<file path="src/rtl/core_dispatch.sv">
// Event dispatcher between the priority queue and the core array: hands queue heads to
// idle cores, collects returned events round-robin and pushes them back into the queue.
module core_dispatch #(
    parameter int unsigned NUM_CORE  = 4,
    parameter int unsigned NB_COREID = $clog2(NUM_CORE),
    parameter int unsigned MSG_WID   = 32,
    parameter int unsigned TIME_WID  = 16,
    parameter int unsigned CNT_WID   = 32
) (
    input  logic                        clk,
    input  logic                        reset,
    input  logic [TIME_WID-1:0]         end_time,
    input  logic                        q_empty,
    input  logic [MSG_WID-1:0]          q_head,
    output logic                        q_deq,
    input  logic                        q_full,
    output logic                        q_enq,
    output logic [MSG_WID-1:0]          q_enq_data,
    input  logic [NUM_CORE-1:0]         core_req,
    input  logic [NUM_CORE*MSG_WID-1:0] core_out_msg,
    output logic [NUM_CORE-1:0]         core_ack,
    output logic [NUM_CORE-1:0]         core_in_vld,
    output logic [MSG_WID-1:0]          core_in_msg,
    output logic [MSG_WID-1:0]          mon_msg,
    output logic                        mon_sent_vld,
    output logic                        mon_rcv_vld,
    output logic [NB_COREID-1:0]        mon_core_id,
    output logic [NUM_CORE-1:0]         core_active,
    output logic [CNT_WID-1:0]          events_sent,
    output logic                        sim_done
);

    typedef enum logic [1:0] {
        IDLE = 2'd0,
        RCV  = 2'd1,
        SEND = 2'd2
    } state_t;

    state_t                r_state;
    state_t                w_state_next;
    logic                  r_armed;
    logic [MSG_WID-1:0]    r_msg;
    logic [NB_COREID-1:0]  r_id;
    logic [NB_COREID-1:0]  r_rr_ptr;
    logic [NUM_CORE-1:0]   r_core_active;
    logic [CNT_WID-1:0]    r_events_sent;
    logic                  r_sim_done;

    logic [MSG_WID-1:0]    w_out_msg [NUM_CORE];
    logic [NUM_CORE-1:0]   w_req;
    logic [NUM_CORE-1:0]   w_idle;
    logic [NB_COREID-1:0]  w_scan_id;
    logic [NB_COREID-1:0]  w_grant_id;
    logic                  w_grant_found;
    logic [NB_COREID-1:0]  w_free_id;
    logic                  w_free_found;
    logic                  w_head_blocked;
    logic                  w_can_dispatch;
    logic                  w_take_rcv;
    logic                  w_take_send;
    logic                  w_rcv_done;
    logic                  w_done_set;

    for (genvar g = 0; g < NUM_CORE; g++) begin : g_unpack
        assign w_out_msg[g] = core_out_msg[g*MSG_WID +: MSG_WID];
    end

    // Round-robin scan of eligible returns starting at r_rr_ptr; index arithmetic wraps
    // naturally because NUM_CORE is a power of two.
    always_comb begin
        w_req         = core_req & r_core_active;
        w_grant_found = 1'b0;
        w_grant_id    = '0;
        w_scan_id     = '0;
        for (int unsigned k = 0; k < NUM_CORE; k++) begin
            w_scan_id = r_rr_ptr + NB_COREID'(k);
            if (!w_grant_found && w_req[w_scan_id]) begin
                w_grant_found = 1'b1;
                w_grant_id    = w_scan_id;
            end
        end
    end

    // Lowest-index idle core
    always_comb begin
        w_idle       = ~r_core_active;
        w_free_found = 1'b0;
        w_free_id    = '0;
        for (int unsigned k = 0; k < NUM_CORE; k++) begin
            if (!w_free_found && w_idle[k]) begin
                w_free_found = 1'b1;
                w_free_id    = NB_COREID'(k);
            end
        end
    end

    assign w_head_blocked = q_empty || (q_head[TIME_WID-1:0] >= end_time);
    assign w_can_dispatch = !w_head_blocked && w_free_found && !r_sim_done;
    assign w_done_set     = (r_state == IDLE) && (r_core_active == '0) && w_head_blocked;

    always_ff @(posedge clk or posedge reset) begin
        if (reset) begin
            r_state <= IDLE;
        end else begin
            r_state <= w_state_next;
        end
    end

    always_comb begin
        w_state_next = r_state;
        w_take_rcv   = 1'b0;
        w_take_send  = 1'b0;
        w_rcv_done   = 1'b0;
        q_deq        = 1'b0;
        q_enq        = 1'b0;
        q_enq_data   = '0;
        core_ack     = '0;
        core_in_vld  = '0;
        core_in_msg  = '0;
        mon_msg      = '0;
        mon_sent_vld = 1'b0;
        mon_rcv_vld  = 1'b0;
        mon_core_id  = '0;
        case (r_state)
            IDLE: begin
                // r_armed suppresses any decision on the first cycle out of reset
                if (r_armed) begin
                    if (w_grant_found) begin
                        w_take_rcv   = 1'b1;
                        w_state_next = RCV;
                    end else if (w_can_dispatch) begin
                        q_deq        = 1'b1;
                        w_take_send  = 1'b1;
                        w_state_next = SEND;
                    end
                end
            end
            RCV: begin
                if (!q_full) begin
                    w_rcv_done     = 1'b1;
                    q_enq          = 1'b1;
                    q_enq_data     = r_msg;
                    core_ack[r_id] = 1'b1;
                    mon_rcv_vld    = 1'b1;
                    mon_msg        = r_msg;
                    mon_core_id    = r_id;
                    w_state_next   = IDLE;
                end
            end
            SEND: begin
                core_in_vld[r_id] = 1'b1;
                core_in_msg       = r_msg;
                mon_sent_vld      = 1'b1;
                mon_msg           = r_msg;
                mon_core_id       = r_id;
                w_state_next      = IDLE;
            end
            default: begin
                w_state_next = IDLE;
            end
        endcase
    end

    // Latched transaction, busy vector, counters
    always_ff @(posedge clk or posedge reset) begin
        if (reset) begin
            r_armed       <= 1'b0;
            r_msg         <= '0;
            r_id          <= '0;
            r_rr_ptr      <= '0;
            r_core_active <= '0;
            r_events_sent <= '0;
            r_sim_done    <= 1'b0;
        end else begin
            r_armed <= 1'b1;
            if (w_take_rcv) begin
                r_msg <= w_out_msg[w_grant_id];
                r_id  <= w_grant_id;
            end
            if (w_take_send) begin
                r_msg <= q_head;
                r_id  <= w_free_id;
            end
            if (w_rcv_done) begin
                r_core_active[r_id] <= 1'b0;
                r_rr_ptr            <= r_id + NB_COREID'(1);
            end
            if (r_state == SEND) begin
                r_core_active[r_id] <= 1'b1;
                r_events_sent       <= r_events_sent + CNT_WID'(1);
            end
            if (w_done_set) begin
                r_sim_done <= 1'b1;
            end
        end
    end

    assign core_active = r_core_active;
    assign events_sent = r_events_sent;
    assign sim_done    = r_sim_done;

endmodule

</file>
<file path="config.mk">
export PLATFORM = asap7
export DESIGN_NAME = core_dispatch
export DESIGN_NICKNAME = d
export VERILOG_FILES = /design/src/rtl/core_dispatch.sv
export SDC_FILE = /design/constraint.sdc
export NUM_CORES = 1
export LEC_CHECK = 0
export BUFFER_PORTS_ARGS = -buffer_cell BUFx2_ASAP7_75t_R
export CORE_MARGIN = 1
export CORE_UTILIZATION = 40
export CORNER = BC
export DETAILED_ROUTE_END_ITERATION = 10
export GPL_TIMING_DRIVEN = 0
export PLACE_DENSITY = 0.82
export SETUP_SLACK_MARGIN = 5.0
export SLEW_MARGIN = 25
export SYNTH_ARGS = -nofsm -noshare
export SYNTH_HDL_FRONTEND = slang
export SYNTH_SLANG_ARGS = --single-unit
</file>
<file path="constraint.sdc">
# times in ps, capacitances in fF
create_clock -name clk -period 445 [get_ports clk]
set_clock_uncertainty 10 [all_clocks]
set_input_delay 22.25 -clock clk [delete_from_list [all_inputs] [get_ports clk]]
set_output_delay 22.25 -clock clk [all_outputs]
set_load 1 [all_outputs]
</file>
==> impl_metrics.csv, run 1 <==
group,metric,value,unit
grt,grt_max_degree,33,
die,core,229,um2
timing,fin_crit_sh,72.8,%
critical_path,r2r_slack,121,ps
grt,grt_usage,12.2,%
timing,max_freq,3090,MHz
critical_path,cp.arrival,350,ps
clock_tree,h-tree-depth,3,
clock_tree,clock-sinks,76,
synth,yosys_most_used_dff,"DFFASRHQNx1",
clock_tree,cts_buffer_depth,2,
clock_tree,ctsHoldBuffers,113,
critical_path,critPathLaunchType,"register",
power_and_ir_drop,combPwrFrac,58.1,%
hold_path,min_from,"core_out_msg[73]",
timing,slew_viol_final,0,
critical_path,crit-reg2reg-launch,"core_active[3]",
clock_tree,clkSlewWorstSetupHoldPaths,21,ps
job,cap_violations,0,
finish,area_delta_synth_final,45.2,%
synth,ys_seq_elements,76,
finish,diodes,0,
clock_tree,post_cts_resized,0,
routing,totalWireLength,3070,um
finish,drive_gt1_share,53.8,%
placed_design,dp_hpwl,2420,um
synth,syn_inst,684,
synth,ys_seq_area_share,31.2,%
hold_path,whs_path_depth,5,
clock_tree,clock_latency,48,ps
finish,layout_common_cells,"495 x BUFx2, 93 x INVx1, 77 x TIEHIx1",
routing,drc_errors,0,
critical_path,critPathKind,"reg2reg",
synth,synthArstFlopShare,100,%
placed_design,globalplace.congestion,0.610,
finish,fillerInstances,1178,
routing,dr_total_vias,9322,
timing,setup_viol,0,
die,io_pins,331,
clock_tree,cts_buffers,9,
power_and_ir_drop,p_seq_share,27.9,%
synth,yosysUniqueCellTypes,40,
die,start_util,40.3,%
grt,grt_first_pass_wirelength,4590,um
die,die_y,17.2,um
clock_tree,postCtsSetupBuffers,0,
critical_path,critPathMaxFanout,10,
power_and_ir_drop,p_total,1.46,mW
power_and_ir_drop,pwr_density_cell,10900,nW/um2
placed_design,port_buffers,330,
routing,drtIter0Drc,184,
timing,slew_headroom,79.7,%
power_and_ir_drop,power.leakage,71.5,nW
timing,worst_slew_pin_slew,64.9,ps
finish,final_area,134,um2
critical_path,r2r_end,"r_msg[28]",
grt,overflow,0,
routing,viasPerCell,6.99,
clock_tree,cts_tree,"done",
synth,synth_area_per_cell,0.135,um2
routing,routedWlPerCell,2.30,um
power_and_ir_drop,swShare,42.9,%
power_and_ir_drop,p_int,835,uW
clock_tree,cts_root_buf,"BUFx4",
hold_path,hold_end,"r_msg[9]",
routing,first_pass_iters,4,
timing,hold_viol,0,
run_status,status,"complete, no violations",
finish,nets,1400,
power_and_ir_drop,power_frac_clock,14.1,%
timing,rsz0062_at_grt,"no",
synth,yosysWarnings,1,
timing,setup_tns,0,ps
power_and_ir_drop,irDropWorstVdd,2.84,mV
critical_path,crit_required,471,ps
timing,period_minus_slack,324,ps
grt,grt_pass1_vias,8831,
timing,hold_slack,3.59,ps
critical_path,end_kind,"register",
synth,syn_area,92.5,um2
power_and_ir_drop,switching_power,627,uW
die,die_area,296,um2
die,die_w,17.2,um
finish,layout_commonest_cell,"BUFx2",
placed_design,placed_cell_area,124,um2
routing,ant_nets,0,
hold_path,hold_class,"in2reg",
critical_path,worst-r2r-cell-count,10,
die,rows,56,
[registers in the layout, summed over array words and instances (netlist names)]
name / count
sim_done: 1
core_active: 4
r_armed: 1
r_id: 2
r_state: 2
r_msg: 32
events_sent: 32
r_rr_ptr: 2
[worst max path at each step]
stage | start | endpoint | slack [ps] | cells past startpoint
after floorplan | r_state[0] | events_sent[31] | 154 | 8
after global placement | r_state[0] | events_sent[31] | 143 | 8
after detailed placement | r_state[0] | events_sent[31] | 142 | 8
after CTS | core_active[3] | r_msg[27] | 126 | 10
after global routing | core_active[3] | r_msg[27] | 111 | 10
final | core_active[3] | r_msg[28] | 121 | 10
[power by group through the flow]
stage          registers (mW)  clock network (mW)  logic (mW)
3_3_place_gp            0.412                   0       0.743
5_1_grt                 0.412               0.213       0.883
3_5_place_dp            0.410                   0       0.755
6_report                0.408               0.206       0.849
2_1_floorplan           0.398                   0       0.564
4_1_cts                 0.406               0.205       0.842
[through the flow]
step	setup WS [ps]	std cells	utilization [%]
6_report	121	1333	58.5
5_1_grt	111	1333	58.5
4_1_cts	126	1333	58.5
3_5_place_dp	142	1204	53.9
3_3_place_gp	143	1202	53.7
2_1_floorplan	154	760	-
[synthesized netlist by cell type, types with 2 or more instances]
| cell type | instances | area, um2 |
|---|---|---|
| AO221x1 | 4 | 0.583 |
| AOI211x1 | 61 | 10.7 |
| AND3x1 | 18 | 1.57 |
| AO22x1 | 2 | 0.262 |
| OR5x1 | 2 | 0.233 |
| AOI221x1 | 30 | 6.12 |
| XNOR2x2 | 33 | 5.29 |
| NOR2x1 | 67 | 5.86 |
| AOI21x1 | 2 | 0.233 |
| OR3x1 | 18 | 1.57 |
| AO21x1 | 18 | 1.57 |
| OR4x2 | 3 | 0.350 |
| OA21x2 | 38 | 3.88 |
| OR2x2 | 37 | 3.24 |
| AND2x2 | 11 | 0.962 |
| BUFx2 | 52 | 3.79 |
| AO32x1 | 2 | 0.233 |
| OAI21x1 | 7 | 0.816 |
| OA211x2 | 8 | 0.933 |
| OR4x1 | 9 | 0.919 |
| DFFASRHQNx1 | 76 | 28.8 |
| INVx1 | 94 | 4.11 |
| AND4x1 | 63 | 6.43 |
| AO211x2 | 2 | 0.467 |
| NOR3x1 | 2 | 0.321 |
| OR3x4 | 2 | 0.262 |
| AO222x2 | 2 | 0.350 |
| OAI22x1 | 4 | 0.583 |
| NAND2x1 | 6 | 0.525 |
[cell families (layout without fill, tap and decap cells)]
kind of cell               after synthesis  after routing  synth area share (%)
AOI/OAI and AO/OA                      182            182                  29.3
adders and majority gates                1              1                 0.142
xor gates and xnor gates                35             35                  6.09
buffers and inverters                  148            609                  8.80
and+or+nand+nor                        241            241                  24.5
other                                    1             77                0.0473
DFF                                     76             76                  31.2
[critical path: stages (launching register included)]
cell	delay, ps
DFFASRHQNx1	58
INVx1	18
AND2x2	22
OR4x1	26
BUFx2	26
NAND3x1	36
BUFx2	37
AOI211x1	22
OA21x2	22
AOI221x1	10
BUFx2	15
[routing by layer]
layer	up-vias	GRT usage, %	wire length [um]
M7	-	0	0
M6	0	0	0
M5	0	5.23	199
M4	201	6.10	451
M3	812	23.2	1400
M2	4879	25.5	1020
M1	3430	-	-
[layout make-up]
type	instances	area, um2	area share [%]
Timing Repair Buffer	445	32.9	24.5
Inverter	94	4.13	3.07
Tap cell	112	3.27	2.43
Buffer	54	4.02	3.00
Tie cell	77	3.37	2.51
Multi-Input combinational cell	459	55.5	41.3
Clock inverter	3	0.496	0.369
Clock buffer	13	1.74	1.29
Sequential cell	76	28.8	21.5
Note: power is estimated with default switching activity, not from simulation.
==> run 2, diff against run 1 <==
==> constraint.sdc (replaced) <==
# times in ps, capacitances in fF
create_clock -name clk -period 320 [get_ports clk]
set_clock_uncertainty 10 [all_clocks]
set_input_delay 16 -clock clk [delete_from_list [all_inputs] [get_ports clk]]
set_output_delay 16 -clock clk [all_outputs]
set_load 1 [all_outputs]
==> run 2 against run 1 <==
  * Maximum frequency grew 4.7%
  * Cell count rose by 12%
  * Via count grew 11%
  * First-iteration DRC count grew 7.6%
==> impl_metrics.csv, run 2 (synthesis results as in run 1) <==
group,metric,value,unit
die,io_pins,331,
placed_design,port_buffers,330,
finish,area_delta_synth_final,58.1,%
timing,fin_crit_sh,96.7,%
job,cap_violations,0,
power_and_ir_drop,combPwrFrac,58.3,%
power_and_ir_drop,swShare,43.6,%
die,die_w,17.2,um
clock_tree,cts_buffer_depth,2,
placed_design,globalplace.congestion,0.610,
routing,dr_total_vias,10400,
timing,slew_viol_final,0,
grt,grt_pass1_vias,10000,
timing,setup_tns,0,ps
routing,wl_m4,494,um
power_and_ir_drop,pwr_density_cell,14000,nW/um2
routing,drc_errors,0,
routing,m2Wirelength,1090,um
routing,first_pass_iters,4,
grt,grt_max_degree,33,
die,start_util,40.3,%
critical_path,critPathMaxFanout,10,
hold_path,hold_class,"in2reg",
critical_path,critPathKind,"reg2reg",
routing,viasPerCell,6.92,
power_and_ir_drop,power_frac_clock,14.0,%
routing,routedWlPerCell,2.34,um
routing,ant_nets,0,
finish,drive_gt1_share,59.3,%
routing,wl_m3,1690,um
clock_tree,clkSlewWorstSetupHoldPaths,20,ps
critical_path,crit_slowest_cell,"DFFASRHQNx1",
placed_design,dp_hpwl,2420,um
critical_path,end_kind,"register",
routing,totalWireLength,3490,um
power_and_ir_drop,power.leakage,78.4,nW
clock_tree,cts_tree,"done",
die,die_area,296,um2
die,rows,56,
clock_tree,clock_latency,48,ps
placed_design,place_inst,1204,
run_status,status,"complete, no violations",
routing,drtIter0Drc,198,
timing,max_freq,3230,MHz
timing,worst_slew_pin_slew,59.7,ps
finish,layoutNonFillerInstCount,1495,
critical_path,slowest_delay,56,ps
clock_tree,h-tree-depth,3,
timing,setup_viol,0,
grt,grt_usage,13.5,%
power_and_ir_drop,switching_power,892,uW
critical_path,cp_common_cell,"BUFx2",
timing,hold_viol,0,
timing,slew_headroom,81.3,%
finish,layout_commonest_cell,"BUFx2",
power_and_ir_drop,p_total,2.05,mW
critical_path,critPathLaunchType,"register",
grt,overflow,0,
power_and_ir_drop,p_int,1.15,mW
finish,diodes,0,
die,core,229,um2
timing,rsz0062_at_grt,"no",
power_and_ir_drop,p_seq_share,27.7,%
finish,nets,1562,
clock_tree,clock-sinks,76,
timing,period_minus_slack,309,ps
critical_path,cp.arrival,334,ps
grt,grt_first_pass_wirelength,5090,um
die,die_y,17.2,um
power_and_ir_drop,irDropWorstVdd,4.45,mV
clock_tree,cts_root_buf,"BUFx4",
critical_path,crit_required,345,ps
critical_path,crit_chain,"INVx1 > AND2x2 > OR4x1 > BUFx2 > NAND3x2 > BUFx2 > AOI211x1 > OA21x2 > AOI221x1 > BUFx2",
clock_tree,cts_buffers,9,
finish,layout_common_cells,"655 x BUFx2, 93 x INVx1, 77 x TIEHIx1",
[run 2: cell count changes in the layout (fill, tap and decap cells not counted), sizes merged]
cell / previous run / this run
BUF: 512 / 674
[run 2: power groups by stage]
stage / clock network [mW] / registers [mW] / logic [mW]
after detailed placement: 0 / 0.570 / 1.05
after global routing: 0.297 / 0.573 / 1.23
final: 0.286 / 0.567 / 1.19
after CTS: 0.286 / 0.564 / 1.14
after floorplan: 0 / 0.553 / 0.785
after global placement: 0 / 0.573 / 1.03
[run 2: cell type report]
| class | instances | area [um2] |
|---|---|---|
| buffer | 54 | 4.02 |
| clock buffer | 13 | 1.74 |
| clock inverter | 3 | 0.496 |
| fill | 1079 | 83.2 |
| inverter | 94 | 4.13 |
| multi-input combinational | 459 | 55.6 |
| sequential | 76 | 28.8 |
| tap | 112 | 3.27 |
| tie | 77 | 3.37 |
| timing repair buffer | 607 | 44.8 |
[run 2: layer usage]
metal	GRT usage (%)	vias to the layer above	part of all wire (%)
M1	-	3753	-
M2	26.5	5342	31
M3	27.8	1020	48
M4	6.10	233	14
M5	5.92	2	6.3
M6	0.0210	2	0
M7	0.0953	-	0.057
[run 2: worst paths after layout]
path,end,cells past startpoint,start,slack [ps]
worst max-delay path,r_msg[3],10,core_active[3],11
worst min-delay path,r_msg[8],5,q_head[8],3
max in group asynchronous,r_msg[15],7,reset,246
worst min register to register,events_sent[31],2,events_sent[31],32
worst max register to register,r_msg[3],10,core_active[3],11
min in group asynchronous,r_msg[21],6,reset,5
[run 2: what timing repair did]
item | in CTS | in global routing
hold buffers | 245 | 28
setup endpoints to repair | 0 | 26
resized for setup | 0 | 1
hold endpoints to repair | 59 | 22
setup buffers | 0 | 2
[run 2: worst max-delay path: cells and delay by family, from the launching register on]
| kind | cells | cell delay (ps) |
|---|---|---|
| simple gates | 3 | 74 |
| buf+inv | 4 | 95 |
| flops | 1 | 56 |
| compound gates | 3 | 53 |
[run 2: per-stage QoR]
stage	area [um2]	util [%]	setup slack (ps)	hold WS, ps
after floorplan	95.8	-	29.3	10.0
after global placement	123	53.7	18.4	22.6
after detailed placement	124	53.9	16.7	20.3
after CTS	144	62.7	7.13	-5.76
after global routing	146	63.7	3.50	0.583
final	146	63.7	10.6	2.63
==> run 3, diff against run 2 <==
--- a/config.mk
+++ b/config.mk
@@ -7,11 +7,11 @@
 export LEC_CHECK = 0
 export BUFFER_PORTS_ARGS = -buffer_cell BUFx2_ASAP7_75t_R
 export CORE_MARGIN = 1
-export CORE_UTILIZATION = 40
+export CORE_UTILIZATION = 30
 export CORNER = BC
 export DETAILED_ROUTE_END_ITERATION = 10
 export GPL_TIMING_DRIVEN = 0
-export PLACE_DENSITY = 0.82
+export PLACE_DENSITY = 0.68
 export SETUP_SLACK_MARGIN = 5.0
 export SLEW_MARGIN = 25
 export SYNTH_ARGS = -nofsm -noshare
==> run 3 against run 2 <==
  * Count of clock-buffer cells in the layout down 3
  * Die area increased by 29%
  * Largest cell class unchanged
  * Critical path type unchanged
  * Combinational power about the same
==> impl_metrics.csv, run 3 (synthesis results as in run 1) <==
group,metric,value,unit
routing,routedWlPerCell,2.34,um
grt,grt_max_degree,29,
power_and_ir_drop,p_int,1.08,mW
timing,fin_crit_sh,95.3,%
timing,slew_viol_final,0,
die,io_pins,331,
critical_path,critPathKind,"reg2reg",
power_and_ir_drop,p_total,1.96,mW
die,die_area,382,um2
die,die_y,19.6,um
clock_tree,cts_tree,"done",
clock_tree,clock_latency,49,ps
finish,area_delta_synth_final,57.6,%
routing,ant_nets,0,
finish,fillerInstances,1497,
clock_tree,clock-sinks,76,
critical_path,end_kind,"register",
finish,nets,1559,
routing,first_pass_iters,4,
job,cap_violations,0,
placed_design,globalplace.congestion,0.645,
routing,dr_total_vias,10100,
routing,viasPerCell,6.69,
power_and_ir_drop,power_frac_clock,11.9,%
clock_tree,cts_buffers,9,
timing,worst_slew_pin_slew,72.8,ps
power_and_ir_drop,p_seq_share,28.7,%
power_and_ir_drop,switching_power,875,uW
grt,overflow,0,
die,start_util,30.6,%
die,rows,64,
power_and_ir_drop,power.leakage,77.7,nW
finish,diodes,0,
routing,drc_errors,0,
run_status,status,"complete, no violations",
critical_path,critPathLaunchType,"register",
power_and_ir_drop,combPwrFrac,59.4,%
power_and_ir_drop,swShare,44.7,%
grt,grt_pass1_vias,9602,
placed_design,pre_cts_ws,14.3,ps
timing,max_freq,3280,MHz
finish,final-seq-area,28.8,um2
timing,slew_headroom,77.3,%
routing,totalWireLength,3530,um
timing,setup_ws,15.1,ps
timing,setup_tns,0,ps
timing,setup_viol,0,
critical_path,cp.arrival,331,ps
power_and_ir_drop,pwr_density_cell,13400,nW/um2
critical_path,critPathMaxFanout,8,
grt,grt_usage,10.7,%
placed_design,dp_hpwl,2580,um
hold_path,hold_class,"in2reg",
routing,m2Wirelength,1160,um
power_and_ir_drop,irDropWorstVdd,3.39,mV
finish,layout_common_cells,"653 x BUFx2, 93 x INVx1, 77 x TIEHIx1",
finish,drive_gt1_share,59.2,%
placed_design,port_buffers,330,
clock_tree,cts_buffer_depth,2,
timing,hold_slack,1.31,ps
clock_tree,clkSlewWorstSetupHoldPaths,21,ps
finish,multi_input_area,55.6,um2
timing,period_minus_slack,305,ps
routing,wl_m3,1700,um
timing,rsz0062_at_grt,"no",
timing,hold_viol,0,
die,die_w,19.6,um
clock_tree,h-tree-depth,3,
routing,wl_m4,470,um
finish,layout_commonest_cell,"BUFx2",
routing,drtIter0Drc,220,
die,core,302,um2
critical_path,crit_required,346,ps
clock_tree,cts_root_buf,"BUFx4",
grt,grt_first_pass_wirelength,5170,um
[run 3: changes by cell type in the layout (fill, tap and decap cells not counted)]
cell          delta
BUFx8            -1
BUFx2            -2
CKINVDCx5p33     -1
INVx4            +3
BUFx3            -1
BUFx12           -2
[run 3: what timing repair did]
action                     4_1_cts  5_1_grt
setup buffers                    0        1
gates resized for setup          0        1
hold buffers                   248       23
setup endpoints to repair        0       30
hold endpoints to repair        54       23
[run 3: power by group through the flow]
stage	Combinational [mW]	Sequential (mW)	Clock, mW
global route	1.21	0.567	0.248
finish	1.16	0.562	0.233
CTS	1.14	0.563	0.238
floorplan	0.785	0.553	0
detailed placement	1.06	0.570	0
global placement	1.04	0.574	0
[run 3: cell type report]
cell class | count | share of cell area (%)
multi-input cells | 459 | 38.2
repair buffers | 604 | 30.6
flip-flops and latches | 76 | 19.8
inverters | 94 | 2.83
plain buffers | 54 | 2.76
well taps | 128 | 2.56
tie cells | 77 | 2.31
clock buffers | 10 | 0.750
clock inverters | 5 | 0.300
[run 3: final timing paths]
| kind | slack [ps] | depth (start not counted) | startpoint | end |
|---|---|---|---|---|
| worst max register to register | 15 | 8 | events_sent[1] | events_sent[31] |
| max in group asynchronous | 249 | 6 | reset | events_sent[13] |
| worst max-delay path | 15 | 8 | events_sent[1] | events_sent[31] |
| worst min-delay path | 1 | 5 | core_out_msg[89] | r_msg[25] |
| worst min register to register | 32 | 2 | events_sent[31] | events_sent[31] |
| min in group asynchronous | 13 | 6 | reset | events_sent[27] |
[run 3: per-stage QoR]
step                cell area [um2]  cells  utilization (%)
global placement                124   1218             40.9
finish                          146   1507             48.2
detailed placement              124   1220             41.1
CTS                             144   1483             47.6
global route                    146   1507             48.2
floorplan                      95.8    760                -
[run 3: critical path, cell delays in order, from the launching register on]
cell and delay [ps]:
DFFASRHQNx1 48, OR2x2 21, OR5x1 35, BUFx6f 17
OR4x2 41, OR4x2 38, OR3x2 31, OR5x1 38
XNOR2x1 10
[run 3: routing by layer]
layer | part of all wire (%) | vias to the layer above | global-route usage [%]
M1 | - | 3746 | -
M2 | 33 | 5295 | 21.9
M3 | 48 | 849 | 21.5
M4 | 13 | 195 | 5.06
M5 | 5.8 | 2 | 4.05
M6 | 0 | 0 | 0
M7 | 0 | - | 0
